## config.mk

```make
export PLATFORM = asap7
export DESIGN_NAME = testport_write_monitor
export DESIGN_NICKNAME = d
export VERILOG_FILES = /design/src/rtl/testport_write_monitor.sv
export SDC_FILE = /design/constraint.sdc
export NUM_CORES = 1
export LEC_CHECK = 0
export ABC_CLOCK_PERIOD_IN_PS = 375
export BUFFER_PORTS_ARGS = -buffer_cell BUFx3_ASAP7_75t_R
export CORE_MARGIN = 3
export CORE_UTILIZATION = 25
export CORNER = BC
export DETAILED_ROUTE_END_ITERATION = 8
export PLACE_DENSITY = 0.39
export REMOVE_ABC_BUFFERS = 1
export SLEW_MARGIN = 20
export SYNTH_ARGS = -nofsm -noshare
export SYNTH_HDL_FRONTEND = slang
export SYNTH_SLANG_ARGS = --single-unit
```

## constraint.sdc

```tcl
# times in ps, capacitances in fF
create_clock -name clk -period 375 [get_ports clk]
set_input_delay 93.75 -clock clk [delete_from_list [all_inputs] [get_ports clk]]
set_output_delay 93.75 -clock clk [all_outputs]
set_load 2 [all_outputs]
```

## src/rtl/testport_write_monitor.sv

```systemverilog
`default_nettype none
// ============================================================================
// Module   : testport_write_monitor
// Brief    : Captures CPU stores to the test port, collapses stalled writes
//            into single events, byte-swaps them into readable order, frames
//            the stream with begin/end symbols and queues the words for the
//            result checker over a valid/ready interface.
// Revision : 1.0 - initial release
// ============================================================================
module testport_write_monitor #(
   parameter logic [29:0] TEST_PORT    = 30'h10,
   parameter logic [31:0] BEGIN_SYMBOL = 32'h00000168,
   parameter logic [31:0] END_SYMBOL   = 32'hFFFFFD5D,
   parameter int          DEPTH        = 4
) (
   input  logic        clk,
   input  logic        rst,
   input  logic [29:0] addr,
   input  logic [31:0] data,
   input  logic        wen,
   output logic        out_valid,
   input  logic        out_ready,
   output logic [31:0] out_data,
   output logic        out_last,
   output logic        armed,
   output logic        done,
   output logic [7:0]  word_count,
   output logic        overflow
);

   localparam int AW = $clog2(DEPTH);

   typedef enum logic [1:0] {
      S_IDLE  = 2'd0,
      S_ARMED = 2'd1,
      S_DONE  = 2'd2
   } state_t;

   state_t          state_q, state_d;
   logic            wen_q;
   logic [AW-1:0]   wr_ptr_q, wr_ptr_d;
   logic [AW-1:0]   rd_ptr_q, rd_ptr_d;
   logic [AW:0]     count_q, count_d;
   logic [7:0]      word_count_q, word_count_d;
   logic            overflow_q, overflow_d;
   logic [32:0]     mem_q [DEPTH];

   logic [31:0]     swapped;
   logic            is_last;
   logic            wr_event;
   logic            push_req;
   logic            push_ok;
   logic            pop;
   logic            clr_count;
   logic [32:0]     head;

   // Bus data is little-endian; the checker wants the most significant byte first.
   assign swapped  = {data[7:0], data[15:8], data[23:16], data[31:24]};
   assign is_last  = (swapped == END_SYMBOL);
   // Only the rising edge of wen counts, so a write held through a stall is one event.
   assign wr_event = wen & ~wen_q & (addr == TEST_PORT);

   // Registers the FSM state and the previous write enable.
   always_ff @(posedge clk or negedge rst) begin
      if (!rst) begin
         state_q <= S_IDLE;
         wen_q   <= 1'b0;
      end else begin
         state_q <= state_d;
         wen_q   <= wen;
      end
   end

   // Framing FSM: arm on the begin word, queue data while armed, stop after the end word.
   always_comb begin
      state_d   = state_q;
      push_req  = 1'b0;
      clr_count = 1'b0;
      case (state_q)
         S_IDLE: begin
            if (wr_event && (swapped == BEGIN_SYMBOL)) begin
               state_d   = S_ARMED;
               clr_count = 1'b1;
            end
         end
         S_ARMED: begin
            if (wr_event) begin
               push_req = 1'b1;
               if (is_last) begin
                  state_d = S_DONE;
               end
            end
         end
         S_DONE: begin
            state_d = S_DONE;
         end
         default: begin
            state_d = S_IDLE;
         end
      endcase
   end

   // A full FIFO (MSB of count set) still accepts a word when the head leaves in the same cycle.
   assign pop     = (count_q != '0) & out_ready;
   assign push_ok = push_req & (~count_q[AW] | pop);

   // Next-state logic for FIFO pointers, occupancy and capture statistics.
   always_comb begin
      wr_ptr_d     = wr_ptr_q;
      rd_ptr_d     = rd_ptr_q;
      count_d      = count_q;
      word_count_d = word_count_q;
      overflow_d   = overflow_q;
      if (push_ok) begin
         wr_ptr_d = wr_ptr_q + 1'b1;
      end
      if (pop) begin
         rd_ptr_d = rd_ptr_q + 1'b1;
      end
      case ({push_ok, pop})
         2'b10:   count_d = count_q + 1'b1;
         2'b01:   count_d = count_q - 1'b1;
         default: count_d = count_q;
      endcase
      if (push_req && !push_ok) begin
         overflow_d = 1'b1;
      end
      if (clr_count) begin
         word_count_d = 8'd0;
      end else if (push_ok && (word_count_q != 8'hFF)) begin
         word_count_d = word_count_q + 8'd1;
      end
   end

   // Registers FIFO control and capture statistics.
   always_ff @(posedge clk or negedge rst) begin
      if (!rst) begin
         wr_ptr_q     <= '0;
         rd_ptr_q     <= '0;
         count_q      <= '0;
         word_count_q <= 8'd0;
         overflow_q   <= 1'b0;
      end else begin
         wr_ptr_q     <= wr_ptr_d;
         rd_ptr_q     <= rd_ptr_d;
         count_q      <= count_d;
         word_count_q <= word_count_d;
         overflow_q   <= overflow_d;
      end
   end

   // FIFO storage; contents are only observed through count, so no reset is needed.
   always_ff @(posedge clk) begin
      if (push_ok) begin
         mem_q[wr_ptr_q] <= {is_last, swapped};
      end
   end

   // The head is forced to zero while empty so the outputs read zero out of reset.
   assign head       = (count_q != '0) ? mem_q[rd_ptr_q] : 33'd0;
   assign out_valid  = (count_q != '0);
   assign out_data   = head[31:0];
   assign out_last   = head[32];
   assign armed      = (state_q == S_ARMED);
   assign done       = (state_q == S_DONE);
   assign word_count = word_count_q;
   assign overflow   = overflow_q;

endmodule
`default_nettype wire
```

## asap7_excerpts/config.mk

```make
# From asap7/config.mk (excerpt)
# The design's config.mk overrides what is set with ?=.
export DONT_USE_CELLS          = *x1p*_ASAP7* *xp*_ASAP7*
export DONT_USE_CELLS          += SDF* ICG*
export IO_PLACER_H             ?= M4
export IO_PLACER_V             ?= M5
export MIN_ROUTING_LAYER       ?= M2
export MIN_CLK_ROUTING_LAYER   ?= M4
export MAX_ROUTING_LAYER       ?= M7
```

## asap7_excerpts/tech.lef

```lef
# From asap7/lef/asap7_tech_1x_201209.lef (excerpt)
LAYER M1
  TYPE ROUTING ;
  DIRECTION VERTICAL ;
  PITCH 0.036 ;
  WIDTH 0.018 ;
END M1
LAYER M2
  TYPE ROUTING ;
  DIRECTION HORIZONTAL ;
  WIDTH 0.018 ;
  PITCH 0.045 0.036 ;
END M2
LAYER M3
  TYPE ROUTING ;
  DIRECTION VERTICAL ;
  PITCH 0.036 ;
  WIDTH 0.018 ;
END M3
LAYER M4
  TYPE ROUTING ;
  DIRECTION HORIZONTAL ;
  PITCH 0.048 ;
  WIDTH 0.024 ;
END M4
LAYER M5
  TYPE ROUTING ;
  DIRECTION VERTICAL ;
  PITCH 0.048 ;
  WIDTH 0.024 ;
END M5
LAYER M6
  TYPE ROUTING ;
  DIRECTION HORIZONTAL ;
  PITCH 0.064 ;
  WIDTH 0.032 ;
END M6
LAYER M7
  TYPE ROUTING ;
  DIRECTION VERTICAL ;
  PITCH 0.064 ;
  WIDTH 0.032 ;
  TYPE ROUTING ;
  DIRECTION VERTICAL ;
END M7
# From asap7/lef/asap7sc7p5t_28_R_1x_220121a.lef (excerpt)
SITE asap7sc7p5t
  CLASS CORE ;
  SIZE 0.054 BY 0.270 ;
END asap7sc7p5t
```

## asap7_excerpts/setRC.tcl

```tcl
# From asap7/setRC.tcl (excerpt)
# kohm/um and fF/um, for estimates until the routed wires are extracted.
set_layer_rc -layer M2 -resistance 4.62311E-02 -capacitance 1.84542E-01
set_layer_rc -layer M3 -resistance 3.63251E-02 -capacitance 1.53955E-01
set_layer_rc -layer M4 -resistance 2.03083E-02 -capacitance 1.89434E-01
set_layer_rc -layer M5 -resistance 1.93005E-02 -capacitance 1.71593E-01
set_layer_rc -layer M6 -resistance 1.18619E-02 -capacitance 1.76146E-01
set_layer_rc -layer M7 -resistance 1.25311E-02 -capacitance 1.47030E-01
set_wire_rc -signal -resistance 3.23151E-02 -capacitance 1.73323E-01
set_wire_rc -clock -resistance 5.13971E-02 -capacitance 1.44549E-01
```

## asap7_excerpts/cells.lib

```liberty
/* Excerpt of the cell library that the flow read, with its values unchanged. It holds, for a
   selection of cell families, the type with the most instances after synthesis of run 1. Some cells
   of the worst setup path after synthesis of run 1 are included. Some of that path's arcs have
   their delay table, with only the index points near the path's slews and loads. Of an arc's
   conditions, only those that set its delay on the path are kept. Further tables are examples, with
   their first few index points only. All files have the units and conditions of the first. Other
   cells, attributes and tables are omitted. */
/* asap7/lib/NLDM/asap7sc7p5t_INVBUF_RVT_FF_nldm_220122.lib.gz */
library (asap7sc7p5t_INVBUF_RVT_FF_nldm_211120) {
  delay_model : table_lookup;
  capacitive_load_unit (1,ff);
  leakage_power_unit : "1pW";
  time_unit : "1ps";
  voltage_unit : "1V";
  nom_temperature : 0;
  nom_voltage : 0.77;
  operating_conditions (PVT_0P77V_0C) {
    process : 1;
    temperature : 0;
    voltage : 0.77;
  }
  lu_table_template (delay_template_7x7_x1) {
    variable_1 : input_net_transition;
    variable_2 : total_output_net_capacitance;
  }
  cell (BUFx6f_ASAP7_75t_R) {
    area : 0.1458;
    pin (Y) {
      direction : output;
      function : "A";
      timing () {
        related_pin : "A";
        timing_sense : positive_unate;
        timing_type : combinational;
        cell_fall (delay_template_7x7_x1) {
          index_1 ("10, 20, 40");
          index_2 ("5.76, 11.52, 23.04");
          values ( \
            "14.9841, 17.745, 22.5971", \
            "18.0847, 20.795, 25.6444", \
            "22.59, 25.426, 30.38" \
          );
        }
      }
    }
    pin (A) {
      direction : input;
      capacitance : 1.33316;
    }
  }
  cell (INVx1_ASAP7_75t_R) {
    area : 0.04374;
    leakage_power () {
      value : 32.6162;
    }
    pin (Y) {
      direction : output;
      function : "!A";
    }
    pin (A) {
      direction : input;
      capacitance : 0.683716;
    }
  }
}
/* asap7/lib/NLDM/asap7sc7p5t_OA_RVT_FF_nldm_211120.lib.gz */
library (asap7sc7p5t_OA_RVT_FF_nldm_211120) {
  lu_table_template (delay_template_7x7_x1) {
    variable_1 : input_net_transition;
    variable_2 : total_output_net_capacitance;
  }
  cell (OA21x2_ASAP7_75t_R) {
    area : 0.10206;
    leakage_power () {
      value : 118.393;
    }
    pin (Y) {
      direction : output;
      function : "(A1 * B) + (A2 * B)";
      timing () {
        related_pin : "B";
        timing_sense : positive_unate;
        timing_type : combinational;
        when : "(A1 * !A2)";
        cell_rise (delay_template_7x7_x1) {
          index_1 ("10, 20, 40");
          index_2 ("1.44, 2.88");
          values ( \
            "17.1387, 19.688", \
            "18.9316, 21.4773", \
            "21.713, 24.3251" \
          );
        }
      }
    }
    pin (A1) {
      direction : input;
      capacitance : 0.618357;
    }
    pin (A2) {
      direction : input;
      capacitance : 0.64849;
    }
    pin (B) {
      direction : input;
      capacitance : 0.636321;
    }
  }
}
/* asap7/lib/NLDM/asap7sc7p5t_SIMPLE_RVT_FF_nldm_211120.lib.gz */
library (asap7sc7p5t_SIMPLE_RVT_FF_nldm_250407) {
  lu_table_template (delay_template_7x7) {
    variable_1 : input_net_transition;
    variable_2 : total_output_net_capacitance;
  }
  power_lut_template (power_template_7x7) {
    variable_1 : input_transition_time;
    variable_2 : total_output_net_capacitance;
  }
  cell (NAND2x1_ASAP7_75t_R) {
    area : 0.08748;
    cell_leakage_power : 73.0228;
    leakage_power () {
      value : 73.0228;
    }
    pin (Y) {
      direction : output;
      function : "(!A) + (!B)";
      timing () {
        related_pin : "B";
        timing_sense : negative_unate;
        timing_type : combinational;
        cell_rise (delay_template_7x7) {
          index_1 ("10, 20");
          index_2 ("0.72, 1.44");
          values ( \
            "7.80387, 9.91639", \
            "10.0462, 12.84" \
          );
        }
      }
      internal_power () {
        related_pin : "B";
        rise_power (power_template_7x7) {
          index_1 ("5, 10");
          index_2 ("0.72, 1.44");
          values ( \
            "0.258992, 0.283162", \
            "0.236216, 0.257186" \
          );
        }
      }
    }
    pin (A) {
      direction : input;
      capacitance : 1.07898;
    }
    pin (B) {
      direction : input;
      capacitance : 1.08055;
    }
  }
  cell (OR4x1_ASAP7_75t_R) {
    area : 0.10206;
    pin (Y) {
      direction : output;
      function : "(A) + (B) + (C) + (D)";
      timing () {
        related_pin : "D";
        timing_sense : positive_unate;
        timing_type : combinational;
        cell_fall (delay_template_7x7) {
          index_1 ("5, 10");
          index_2 ("0.72, 1.44");
          values ( \
            "25.4774, 28.3551", \
            "26.2724, 29.148" \
          );
        }
      }
    }
    pin (A) {
      direction : input;
      capacitance : 0.65693;
    }
    pin (B) {
      direction : input;
      capacitance : 0.613645;
    }
    pin (C) {
      direction : input;
      capacitance : 0.612334;
    }
    pin (D) {
      direction : input;
      capacitance : 0.630443;
    }
  }
  cell (OR5x1_ASAP7_75t_R) {
    area : 0.11664;
    pin (Y) {
      direction : output;
      function : "(A) + (B) + (C) + (D) + (E)";
      timing () {
        related_pin : "D";
        timing_sense : positive_unate;
        timing_type : combinational;
        cell_fall (delay_template_7x7) {
          index_1 ("20, 40, 80");
          index_2 ("0.72, 1.44, 2.88");
          values ( \
            "33.6021, 36.7786, 41.9195", \
            "36.3921, 39.5975, 44.7668", \
            "40.2084, 43.5131, 48.8743" \
          );
        }
      }
    }
    pin (A) {
      direction : input;
      capacitance : 0.56734;
    }
    pin (B) {
      direction : input;
      capacitance : 0.522478;
    }
    pin (C) {
      direction : input;
      capacitance : 0.520474;
    }
    pin (D) {
      direction : input;
      capacitance : 0.52088;
    }
    pin (E) {
      direction : input;
      capacitance : 0.561649;
    }
  }
}
/* asap7/lib/NLDM/asap7sc7p5t_SEQ_RVT_FF_nldm_220123.lib */
library (asap7sc7p5t_SEQ_RVT_FF_nldm_220123) {
  power_lut_template (passive_power_template_7x1) {
    variable_1 : input_transition_time;
  }
  cell (DFFHQNx1_ASAP7_75t_R) {
    area : 0.2916;
    leakage_power () {
      value : 150.698;
    }
    pin (QN) {
      direction : output;
      function : "IQN";
    }
    pin (CLK) {
      direction : input;
      capacitance : 0.52201;
      internal_power () {
        when : "(!D * !QN)";
        fall_power (passive_power_template_7x1) {
          index_1 ("5, 10, 20");
          values ( \
            "0.729938, 0.724046, 0.718802" \
          );
        }
      }
    }
    pin (D) {
      direction : input;
      capacitance : 0.62135;
    }
    ff (IQN,IQNN) {
      clocked_on : "CLK";
      next_state : "!D";
    }
  }
}
```

== Use of the excerpt's cells after synthesis of run 1 ==
{| class="wikitable"
|+ Cells by type
! library cell !! count !! area (µm²)
|-
| NAND2x1 || 198 || 17.321
|-
| OA21x2 || 162 || 16.534
|-
| DFFHQNx1 || 132 || 38.491
|-
| INVx1 || 93 || 4.068
|-
| OR4x1 || 13 || 1.327
|-
| OR5x1 || 12 || 1.400
|-
| BUFx6f || 7 || 1.021
|-
| types not in the excerpt (19) || 208 || 26.463
|-
| total || 825 || 106.624
|}

== Slew, load and delay along the worst setup path after synthesis of run 1 ==
Ideal clock, no wire load.

* Path type: input port to flip-flop
* Input arrival: 93.8 ps

{| class="wikitable"
|+ Arcs
! library cell !! timing arc !! transitions !! input slew (ps) !! load capacitance (fF) !! arc delay (ps) !! arrival at the output (ps)
|-
| OR4x1 || D -> Y || fall -> fall || 0.0 || 0.56 || 24.0 || 117.8
|-
| OR5x1 || E -> Y || fall -> fall || 9.1 || 2.00 || 37.4 || 155.2
|-
| OR3x2 || C -> Y || fall -> fall || 18.2 || 5.61 || 34.1 || 189.3
|-
| OR5x1 || D -> Y || fall -> fall || 20.7 || 2.48 || 40.6 || 229.9
|-
| BUFx6f || A -> Y || fall -> fall || 20.7 || 9.89 || 20.2 || 250.1
|-
| BUFx6f || A -> Y || fall -> fall || 12.1 || 10.81 || 18.1 || 268.1
|-
| NAND2x1 || B -> Y || fall -> rise || 12.6 || 0.64 || 8.1 || 276.2
|-
| OA21x2 || B -> Y || rise -> rise || 12.5 || 0.62 || 16.1 || 292.4
|}

* Data arrival time: 292.4 ps
* Data required time: 360.0 ps
* Path slack: 67.6 ps

==> load_flow_metrics.sql, run 1 <==
INSERT INTO impl_metrics (metric_group, metric, value, unit) VALUES
('sta', 'final_hold_violation_count', '0', ''),
('global_routing', 'grt_use_total', '0.0466', ''),
('global_routing', 'grt-ovfl-total', '0', ''),
('pwr', 'internal_portion_of_total_power', '0.00142', 'W'),
('clock_tree', 'cts_root_buf', 'BUFx4', ''),
('clock_tree', 'cts_tree', 'done', ''),
('pwr', 'cellLeakagePower', '87.1', 'nW'),
('sta', 'grt_setup_unrepaired', 'false', ''),
('pwr', 'worst_ir_drop_vdd', '4090', 'uV'),
('pwr', 'share_seq_of_total_power', '0.302', ''),
('setup_path', 'timing.critical_path.slowest_stage_cell', 'DFFASRHQNx1', ''),
('pwr', 'power_density', '16400', 'nW/um2'),
('global_routing', 'wire_length_of_the_first_global_routing_pass', '3980', 'um'),
('sta', 'finalSetupViolations', '0', ''),
('route', 'vias_per_cell', '6.60', ''),
('clock_tree', 'cts_post_setup_buffers_inserted', '0', ''),
('synthesis', 'post_synth_instance_area', '107', 'um2'),
('clock_tree', 'cts_max_path_buffers', '2', ''),
('route', 'firstDrtPassIters', '4', ''),
('placement', 'dp.cells', '1075', ''),
('setup_path', 'crit_path_cell_trace', 'INVx1, BUFx3, OA211x2, OA21x2, BUFx3', ''),
('sta', 'worst_pin_slew', '97.8', 'ps'),
('pwr', 'netSwitchingPower', '0.000632', 'W'),
('sta', 'worst_clock_skew', '6.46', 'ps'),
('setup_path', 'r2r-start', 'wen_q', ''),
('placement', 'io_buffers', '110', ''),
('floorplanning', 'coreArea', '417', 'um2'),
('min_path', 'timing.hold.worst_path_depth', '1', ''),
('route', 'm3_length', '1180', 'um'),
('placement', 'place_hpwl', '1950', 'um'),
('finish', 'layout-area-overhead-vs-synth', '17.5', '%'),
('clock_tree', 'holdBufCountCts', '0', ''),
('setup_path', 'timing.critical_path.mode_cell', 'BUFx3', ''),
('setup_path', 'startpoint_type', 'flip-flop', ''),
('floorplanning', 'pin_count', '111', ''),
('clock_tree', 'post_cts.resized_instances', '0', ''),
('pwr', 'switching_share', '0.308', ''),
('status', 'status', 'finished, final reports clean', ''),
('setup_path', 'r2r_cells', '7', ''),
('finish', 'layout-drive-gt1-share', '0.444', ''),
('setup_path', 'critical_path_start', 'rd_ptr_q[1]', ''),
('clock_tree', 'cts.htree.levels', '4', ''),
('synthesis', 'synthesis.instances', '825', ''),
('setup_path', 'cp-end-kind', 'primary output', ''),
('synthesis', 'yosysSeqAreaShare', '0.429', ''),
('route', 'dr_iter_0_viols', '133', ''),
('placement', 'finalWeightedCongestion', '0.524', ''),
('route', 'wl_per_cell', '2.49', 'um'),
('floorplanning', 'die-height', '26.7', 'um'),
('clock_tree', 'cts_inserted_buffers', '17', ''),
('synthesis', 'avgSynthCellArea', '0.129', 'um2'),
('finish', 'fin_cells', '1109', ''),
('finish', 'n_fill_cell', '1985', ''),
('setup_path', 'worstSetupPathType', 'flip-flop to primary output', ''),
('sta', 'fmax', '2880', 'MHz'),
('setup_path', 'crit_arrival', '253', 'ps'),
('clock_tree', 'clkSlewWorstSetupHoldPaths', '13', 'ps'),
('synthesis', 'postSynthRegisterBits', '151', ''),
('setup_path', 'crit_path_max_incr_delay', '43', 'ps'),
('route', 'ant_nets', '0', ''),
('setup_path', 'crit_fanout', '17', ''),
('placement', 'placedInstanceArea', '120', 'um2'),
('pwr', 'pwr-share-comb', '0.399', ''),
('sta', 'timing_max_transition_violations_final', '0', ''),
('route', 'm4_length', '211', 'um'),
('job', 'timing.max_cap.violations', '0', ''),
('finish', 'finish.instance_area', '125', 'um2'),
('sta', 'finalSetupTns', '0', 'ps'),
('floorplanning', 'fp-row-count', '75', ''),
('synthesis', 'synth_warnings', '1', ''),
('pwr', 'share_clk_of_total_power', '0.299', '');
[stage by stage]
stage,hold slack (ps),total power (W)
after floorplan,35.9,0.00116
after global placement,37.4,0.00148
after detailed placement,37.2,0.00148
after CTS,23.5,0.00209
after global routing,19.7,0.00214
final,27.0,0.00205
[worst max-delay path: cells and delay by family, from the launching register on]
kind / cells / cell delay (ps)
DFF: 1 / 43
buffers and inverters: 3 / 91
AOI/OAI and AO/OA: 2 / 51
[cells in the mapped netlist]
| library cell | instances | area, um2 |
|---|---|---|
| AND2x2 | 5 | 0.437 |
| AND3x1 | 6 | 0.525 |
| AND4x1 | 6 | 0.612 |
| AND5x1 | 2 | 0.233 |
| AO21x1 | 8 | 0.700 |
| AO31x2 | 1 | 0.233 |
| BUFx2 | 34 | 2.48 |
| BUFx3 | 15 | 1.31 |
| BUFx6f | 7 | 1.02 |
| DFFASRHQNx1 | 19 | 7.20 |
| DFFHQNx1 | 132 | 38.5 |
| INVx1 | 93 | 4.07 |
| NAND2x1 | 198 | 17.3 |
| NOR2x1 | 7 | 0.612 |
| NOR3x1 | 2 | 0.321 |
| OA211x2 | 72 | 8.40 |
| OA21x2 | 162 | 16.5 |
| OA22x2 | 1 | 0.146 |
| OAI21x1 | 12 | 1.40 |
| OR2x2 | 3 | 0.262 |
| OR3x1 | 8 | 0.700 |
| OR3x2 | 2 | 0.204 |
| OR4x1 | 13 | 1.33 |
| OR5x1 | 12 | 1.40 |
| TIEHIx1 | 1 | 0.0437 |
| XNOR2x2 | 4 | 0.642 |
[registers in the layout, summed over array words and instances, names as in the netlist]
signal,cells
state_q,2
wen_q,1
rd_ptr_q,2
overflow,1
count_q,3
word_count,8
mem_q,132
wr_ptr_q,2
[kinds of logic after synthesis]
logic type,count (synthesis),synth area share
AOI/OAI and AO/OA,256,0.257
xor gates and xnor gates,4,0.00602
buffers and inverters,149,0.0833
DFF,151,0.429
other,1,0.000410
and+or+nand+nor,264,0.225
[per-layer routing]
metal  vias up  track usage  part of all wire
M1        2987            -                 -
M2        4007        0.102              0.43
M3         237       0.0825              0.43
M4          90       0.0240             0.076
M5           0       0.0213             0.062
M6           0            0                 0
M7           -            0                 0
[final cells by class]
class,count,area (um2),area share
multi-input cells,524,52.1,0.416
flip-flops and latches,151,45.7,0.365
repair buffers,140,12.9,0.103
clock buffers,27,4.93,0.0393
well taps,150,4.37,0.0349
inverters,93,4.07,0.0325
tie cells,19,0.831,0.00663
clock inverters,5,0.394,0.00314
[power by group through the flow]
stage,Sequential (W),Clock [W],Combinational (W)
after detailed placement,0.000652,0,0.000825
after CTS,0.000633,0.000627,0.000826
after global routing,0.000620,0.000648,0.000872
after global placement,0.000652,0,0.000824
after floorplan,0.000731,0,0.000434
final,0.000619,0.000613,0.000817
[layout by cell type (no fill, tap or decap), drive strengths merged]
master	count
BUF	167
OAI21	12
AND4	6
AND5	2
DFFASRHQN	19
OR3	10
INV	98
XNOR2	4
AO31	1
AND2	5
AO21	8
OA211	72
DFFHQN	132
NOR3	2
AND3	6
TIEHI	19
OR4	13
OA22	1
NAND2	198
NOR2	7
OA21	162
OR5	12
OR2	3
[final timing paths]
kind | to | slack, ps
worst max register to register | mem_q[0][31] | 123
max in group asynchronous | rd_ptr_q[0] | 325
worst max-delay path | out_data[20] | 28
min in group asynchronous | wen_q | 29
worst min register to register | overflow | 37
worst min-delay path | wen_q | 27
No activity file was read; power rests on OpenSTA's default activity.
==> run 2, diff against run 1 <==
--- a/config.mk
+++ b/config.mk
@@ -11,7 +11,6 @@
 export CORE_UTILIZATION = 25
 export CORNER = BC
 export DETAILED_ROUTE_END_ITERATION = 8
-export PLACE_DENSITY = 0.39
 export REMOVE_ABC_BUFFERS = 1
 export SLEW_MARGIN = 20
 export SYNTH_ARGS = -nofsm -noshare
==> run 2 against run 1 <==
  * Worst setup slack worse by 0.16 ps
  * Final area decreased by 0.21%
  * Sequential power is essentially flat
  * Clock-buffer cell count shrank 5
  * Via count increased by 0.76%
  * Wire length fell by 8.1%
  * Clock skew down 2.3 ps
  * Total power increased by 2.5%
  * Largest power group unchanged
==> load_flow_metrics.sql, run 2 (same netlist as run 1, synthesis figures left out) <==
INSERT INTO impl_metrics (metric_group, metric, value, unit) VALUES
('status', 'status', 'finished, final reports clean', ''),
('setup_path', 'crit_arrival', '253', 'ps'),
('finish', 'layout.cells.most_common_list', '198 x NAND2x1, 162 x OA21x2, 132 x DFFHQNx1', ''),
('finish', 'largest_register_ff_count', '132', ''),
('sta', 'finalSetupViolations', '0', ''),
('sta', 'layout_worst_path_cycle_share', '0.926', ''),
('floorplanning', 'pin_count', '111', ''),
('clock_tree', 'cts.htree.levels', '4', ''),
('setup_path', 'crit_fanout', '49', ''),
('finish', 'layout-drive-gt1-share', '0.437', ''),
('sta', 'max-slew-margin-rel', '0.597', ''),
('finish', 'layout-area-overhead-vs-synth', '17.3', '%'),
('floorplanning', 'die-height', '26.7', 'um'),
('setup_path', 'critical_path_required', '281', 'ps'),
('pwr', 'pwr_total', '0.00210', 'W'),
('sta', 'fin_crit', '347', 'ps'),
('global_routing', 'grt_start_max_net_pins', '50', ''),
('route', 'drcViolationCount', '0', ''),
('placement', 'place_hpwl', '1800', 'um'),
('clock_tree', 'holdBufCountCts', '0', ''),
('pwr', 'worst_ir_drop_vdd', '5730', 'uV'),
('finish', 'max_flop_register', 'mem_q', ''),
('setup_path', 'cp-end-kind', 'primary output', ''),
('global_routing', 'via_count_of_the_first_global_routing_pass', '6597', ''),
('route', 'vias', '7377', ''),
('sta', 'grt_setup_unrepaired', 'false', ''),
('finish', 'antenna-diode-count', '0', ''),
('floorplanning', 'coreArea', '417', 'um2'),
('clock_tree', 'clkSlewWorstSetupHoldPaths', '14', 'ps'),
('clock_tree', 'cts_tree', 'done', ''),
('clock_tree', 'cts_max_path_buffers', '2', ''),
('route', 'firstDrtPassIters', '3', ''),
('clock_tree', 'cts_sinks', '151', ''),
('global_routing', 'grt_use_total', '0.0427', ''),
('route', 'dr_iter_0_viols', '120', ''),
('sta', 'worst_pin_slew', '129', 'ps'),
('floorplanning', 'fp-row-count', '75', ''),
('sta', 'final_hold_violation_count', '0', ''),
('route', 'wl', '2540', 'um'),
('finish', 'fin_cells', '1095', ''),
('clock_tree', 'clock_latency_reported_for_the_late_side_of_the_worst_skew_pair', '65', 'ps'),
('placement', 'dp.cells', '1063', ''),
('finish', 'multiInputGateArea', '52.1', 'um2'),
('sta', 'fmax', '2880', 'MHz'),
('placement', 'io_buffers', '110', ''),
('job', 'timing.max_cap.violations', '0', ''),
('finish', 'layout.cells.most_common', 'NAND2x1', ''),
('floorplanning', 'initial_core_util', '0.256', ''),
('sta', 'worst_clock_skew', '4.14', 'ps'),
('floorplanning', 'die_area', '710', 'um2'),
('clock_tree', 'cts_inserted_buffers', '17', ''),
('pwr', 'cellLeakagePower', '85.7', 'nW'),
('route', 'vias_per_cell', '6.74', ''),
('finish', 'n_fill_cell', '1879', ''),
('setup_path', 'r2r_slack', '104', 'ps'),
('setup_path', 'startpoint_type', 'flip-flop', ''),
('placement', 'finalWeightedCongestion', '0.532', ''),
('finish', 'regArea', '45.7', 'um2'),
('finish', 'nNetsFinal', '998', ''),
('sta', 'timing_max_transition_violations_final', '0', ''),
('global_routing', 'grt-ovfl-total', '0', ''),
('setup_path', 'worstSetupPathType', 'flip-flop to primary output', ''),
('clock_tree', 'cts_post_setup_buffers_inserted', '0', ''),
('route', 'wl_per_cell', '2.32', 'um'),
('pwr', 'power_density', '16800', 'nW/um2'),
('global_routing', 'wire_length_of_the_first_global_routing_pass', '3770', 'um'),
('route', 'ant_nets', '0', ''),
('min_path', 'holdCritPathClass', 'input port to flip-flop', ''),
('clock_tree', 'cts_root_buf', 'BUFx4', ''),
('floorplanning', 'die_w', '26.7', 'um');
==> run 2: changes by cell type in the layout (fill, tap and decap cells not counted), sizes merged <==
| cell | before | now |
|---|---|---|
| INV | 98 | 101 |
| CKINVDC | 0 | 2 |
| BUF | 167 | 148 |
==> run 2: through the flow <==
| step | hold slack [ps] | setup WS (ps) | setup TNS (ps) | utilization | instance area (um2) |
|---|---|---|---|---|---|
| detailed placement | 37.2 | 37.3 | 0 | 0.284 | 118 |
| global route | 23.3 | 20.4 | 0 | 0.300 | 125 |
| global placement | 37.3 | 38.0 | 0 | 0.284 | 118 |
| finish | 28.2 | 27.8 | 0 | 0.300 | 125 |
| floorplan | 35.9 | -132 | -11615 | - | 103 |
| CTS | 25.9 | 1.69 | 0 | 0.300 | 125 |
==> run 2: critical path: stages, from the launching register on <==
cell and delay, ps:
DFFASRHQNx1 49, BUFx6f 22, BUFx6f 34, NAND2x1 14
OA211x2 20, OA21x2 16, BUFx3 13
==> run 2: metal layers <==
layer | track usage | vias up | wire (um)
M1 | - | 2959 | -
M2 | 0.0971 | 4028 | 1070
M3 | 0.0701 | 318 | 1030
M4 | 0.0286 | 68 | 321
M5 | 0.0159 | 4 | 125
M6 | 0 | 0 | 0
M7 | 0 | - | 0
==> run 2: timing repair <==
action	CTS	global route
endpoints found under the hold margin	0	0
gates resized for setup	0	1
setup endpoints to repair	0	33
==> run 2: final cells by class <==
class	count	share of cell area
tie cells	19	0.00665
flip-flops and latches	151	0.365
inverters	93	0.0326
clock buffers	22	0.0402
well taps	150	0.0350
multi-input cells	524	0.416
clock inverters	10	0.0122
repair buffers	126	0.0914
==> run 2: path summary, 6_finish.rpt <==
kind                            endpoint  cells after the start         from
setup / recovery            out_data[31]                      6  rd_ptr_q[0]
hold / removal                     wen_q                      1          wen
setup reg to reg            mem_q[3][12]                      7        wen_q
hold reg to reg                 overflow                      1     overflow
max in group asynchronous    rd_ptr_q[1]                      1          rst
min in group asynchronous  word_count[2]                      1          rst
==> run 2: power breakdown <==
group | internal (W) | leakage, nW | total [W] | switching (W)
Sequential | 0.000608 | 18.8 | 0.000620 | 0.0000117
Clock | 0.000405 | 5.80 | 0.000688 | 0.000283
Combinational | 0.000425 | 61.1 | 0.000793 | 0.000369
==> run 3, diff against run 2 <==
--- a/config.mk
+++ b/config.mk
@@ -5,6 +5,7 @@
 export SDC_FILE = /design/constraint.sdc
 export NUM_CORES = 1
 export LEC_CHECK = 0
+export ABC_AREA = 1
 export ABC_CLOCK_PERIOD_IN_PS = 375
 export BUFFER_PORTS_ARGS = -buffer_cell BUFx3_ASAP7_75t_R
 export CORE_MARGIN = 3
==> run 3 against run 2 <==
  * Non-clock buffer count up 5
  * Worst hold slack better by 4.1 ps
  * Critical path depth shrank 1
  * Sequential cell count did not move
  * Largest cell class unchanged
==> load_flow_metrics.sql, run 3 <==
INSERT INTO impl_metrics (metric_group, metric, value, unit) VALUES
('floorplanning', 'fp-row-count', '83', ''),
('setup_path', 'regToRegEndpoint', 'mem_q[1][19]', ''),
('global_routing', 'wire_length_of_the_first_global_routing_pass', '4930', 'um'),
('global_routing', 'grt_use_total', '0.0481', ''),
('setup_path', 'crit_fanout', '67', ''),
('finish', 'max_flop_register', 'mem_q', ''),
('route', 'dr_iter_0_viols', '147', ''),
('setup_path', 'r2r-start', 'wen_q', ''),
('clock_tree', 'cts_inserted_buffers', '17', ''),
('route', 'drcViolationCount', '0', ''),
('global_routing', 'm2_global_route_usage', '0.111', ''),
('sta', 'layout_worst_path_cycle_share', '0.942', ''),
('sta', 'grt_setup_unrepaired', 'false', ''),
('finish', 'layout.cells.most_common', 'OAI21x1', ''),
('min_path', 'holdCritPathClass', 'input port to flip-flop', ''),
('floorplanning', 'die_w', '28.8', 'um'),
('synthesis', 'post_synth_main_area_contributors', 'DFFHQNx1 30%, OAI21x1 25%, AO21x1 9.1%, INVx1 6.5%, DFFASRHQNx1 5.6%', ''),
('setup_path', 'r2r_slack', '116', 'ps'),
('clock_tree', 'cts.htree.levels', '4', ''),
('finish', 'nNetsFinal', '1230', ''),
('synthesis', 'yosysSeqAreaShare', '0.353', ''),
('pwr', 'cellLeakagePower', '90.8', 'nW'),
('sta', 'finalSetupViolations', '0', ''),
('synthesis', 'synth_async_sr_flop_share', '0.126', ''),
('clock_tree', 'cts_tree', 'done', ''),
('setup_path', 'startpoint_type', 'flip-flop', ''),
('setup_path', 'cp-end-kind', 'primary output', ''),
('synthesis', 'post_synth_instance_area', '130', 'um2'),
('setup_path', 'r2r_cells', '10', ''),
('placement', 'dp.cells', '1311', ''),
('setup_path', 'crit_arrival', '260', 'ps'),
('placement', 'io_buffers', '110', ''),
('finish', 'antenna-diode-count', '0', ''),
('synthesis', 'avgSynthCellArea', '0.121', 'um2'),
('synthesis', 'synth_most_common_cell', 'OAI21x1', ''),
('synthesis', 'post_synth_num_cell_types', '31', ''),
('sta', 'timing.final.ws_setup', '21.8', 'ps'),
('synthesis', 'synth_warnings', '1', ''),
('finish', 'largest_register_ff_count', '132', ''),
('status', 'status', 'finished, final reports clean', ''),
('placement', 'placedInstanceArea', '141', 'um2'),
('global_routing', 'grt_start_max_net_pins', '68', ''),
('clock_tree', 'clkSlewWorstSetupHoldPaths', '11', 'ps'),
('clock_tree', 'cts_sinks', '151', ''),
('route', 'wl_per_cell', '2.45', 'um'),
('placement', 'finalWeightedCongestion', '0.540', ''),
('route', 'vias_per_cell', '6.85', ''),
('clock_tree', 'clock_latency_reported_for_the_late_side_of_the_worst_skew_pair', '62', 'ps'),
('pwr', 'worst_ir_drop_vdd', '5220', 'uV'),
('finish', 'fin_cells', '1343', ''),
('global_routing', 'grt-ovfl-total', '0', ''),
('setup_path', 'critical_path_start', 'rd_ptr_q[1]', ''),
('setup_path', 'critPathCapture', 'out_data[5]', ''),
('route', 'firstDrtPassIters', '4', ''),
('sta', 'finalHoldWorstSlack', '32.3', 'ps'),
('pwr', 'power_density', '15300', 'nW/um2'),
('job', 'timing.max_cap.violations', '0', ''),
('synthesis', 'area_fraction_of_the_dominant_cell_type_after_synthesis', '0.297', ''),
('setup_path', 'crit_path_cell_trace', 'BUFx3, AO21x1, AO21x1, AOI21x1, BUFx3', ''),
('route', 'ant_nets', '0', ''),
('clock_tree', 'cts_root_buf', 'BUFx8', ''),
('floorplanning', 'initial_core_util', '0.254', ''),
('setup_path', 'critical_path_required', '281', 'ps'),
('synthesis', 'ys_dominant_reg_cell', 'DFFHQNx1', ''),
('synthesis', 'synthesis.instances', '1066', ''),
('sta', 'worst_clock_skew', '6.90', 'ps'),
('sta', 'timing_max_transition_violations_final', '0', ''),
('clock_tree', 'holdBufCountCts', '0', ''),
('sta', 'max-slew-margin-rel', '0.499', ''),
('global_routing', 'via_count_of_the_first_global_routing_pass', '8408', ''),
('setup_path', 'worstSetupPathType', 'flip-flop to primary output', ''),
('finish', 'finish.instance_area', '148', 'um2'),
('placement', 'dp_worst_setup_slack', '70.7', 'ps'),
('global_routing', 'grt_busiest_layer', 'M2', ''),
('finish', 'layout.cells.most_common_list', '273 x OAI21x1, 190 x INVx1, 134 x AO21x1', ''),
('synthesis', 'yosys-top-cells-count', '273 x OAI21x1, 191 x INVx1, 134 x AO21x1', ''),
('floorplanning', 'pin_count', '111', ''),
('sta', 'fin_crit', '353', 'ps'),
('placement', 'place_hpwl', '2330', 'um'),
('sta', 'fmax', '2830', 'MHz'),
('clock_tree', 'cts_post_setup_buffers_inserted', '0', ''),
('clock_tree', 'cts_max_path_buffers', '2', ''),
('setup_path', 'timing.critical_path.slowest_stage_cell', 'BUFx3', ''),
('global_routing', 'global_routing_m3_resource_utilization', '0.0859', ''),
('floorplanning', 'coreArea', '509', 'um2'),
('global_routing', 'm4_usage', '0.0239', ''),
('route', 'vias', '9198', ''),
('floorplanning', 'die-height', '28.8', 'um'),
('route', 'wl', '3290', 'um'),
('sta', 'worst_pin_slew', '160', 'ps'),
('finish', 'fin_util', '0.291', ''),
('synthesis', 'postSynthRegisterBits', '151', ''),
('setup_path', 'crit_path_max_incr_delay', '52', 'ps'),
('clock_tree', 'post_cts.resized_instances', '0', ''),
('finish', 'layout-drive-gt1-share', '0.172', ''),
('sta', 'final_hold_violation_count', '0', ''),
('synthesis', 'synth_top_cell_by_area', 'DFFHQNx1', ''),
('finish', 'layout-area-overhead-vs-synth', '14.4', '%'),
('floorplanning', 'die_area', '827', 'um2');
==> run 3: changes by cell type after synthesis, sizes merged, moves of 42 or more <==
cell	before	now
AOI21	0	42
OA21	162	1
OA211	72	0
OAI21	12	273
NOR2	7	80
NAND2	198	62
INV	93	198
AO21	8	134
==> run 3: how the worst min path moves through the flow <==
| stage | from | end | slack [ps] | cells past startpoint |
|---|---|---|---|---|
| 2_1_floorplan | mem_q[0][10] | mem_q[0][10] | 41 | 3 |
| 3_3_place_gp | mem_q[2][31] | mem_q[2][31] | 42 | 3 |
| 3_5_place_dp | mem_q[2][23] | mem_q[2][23] | 42 | 3 |
| 4_1_cts | wen | wen_q | 32 | 1 |
| 5_1_grt | wen | wen_q | 31 | 1 |
| 6_report | wen | wen_q | 32 | 1 |
==> run 3: worst max-delay path: cells and delay by family, from the launching register on <==
kind / cells / cell delay [ps]
flip-flops: 1 / 45
buffers and inverters: 2 / 70
AO/OA/AOI/OAI: 3 / 59
==> run 3: cells by family after synthesis <==
kind of cell    count (synthesis)  synth area share
compound gates                451             0.376
xor+xnor                       10            0.0124
buf+inv                       268             0.119
flops                         151             0.353
other cells                     1          0.000338
simple gates                  185             0.139
==> run 3: layout make-up <==
type | instances | area, um2
clock buffers | 21 | 5.96
clock inverters | 11 | 1.68
fillers | 2324 | 361
inverters | 198 | 8.81
multi-input cells | 646 | 68.4
flip-flops and latches | 151 | 45.7
well taps | 166 | 4.84
tie cells | 19 | 0.831
repair buffers | 131 | 12.0
==> run 3: layer usage <==
metal | up-vias | wire length, um
M1 | 3606 | -
M2 | 5067 | 1340
M3 | 458 | 1440
M4 | 65 | 381
M5 | 2 | 135
M6 | 0 | 0
M7 | - | 0
==> run 3: metrics by stage <==
step                      setup TNS (ps)  total power (W)
final                                  0          0.00227
after detailed placement               0          0.00152
after floorplan                   -18183          0.00125
after CTS                              0          0.00229
after global placement                 0          0.00152
after global routing                   0          0.00235
==> run 3: power breakdown <==
group          switching [W]  internal [W]  total, W
registers         0.00000640      0.000598  0.000605
clock network       0.000307      0.000473  0.000780
logic               0.000482      0.000402  0.000884
total               0.000795       0.00147   0.00227
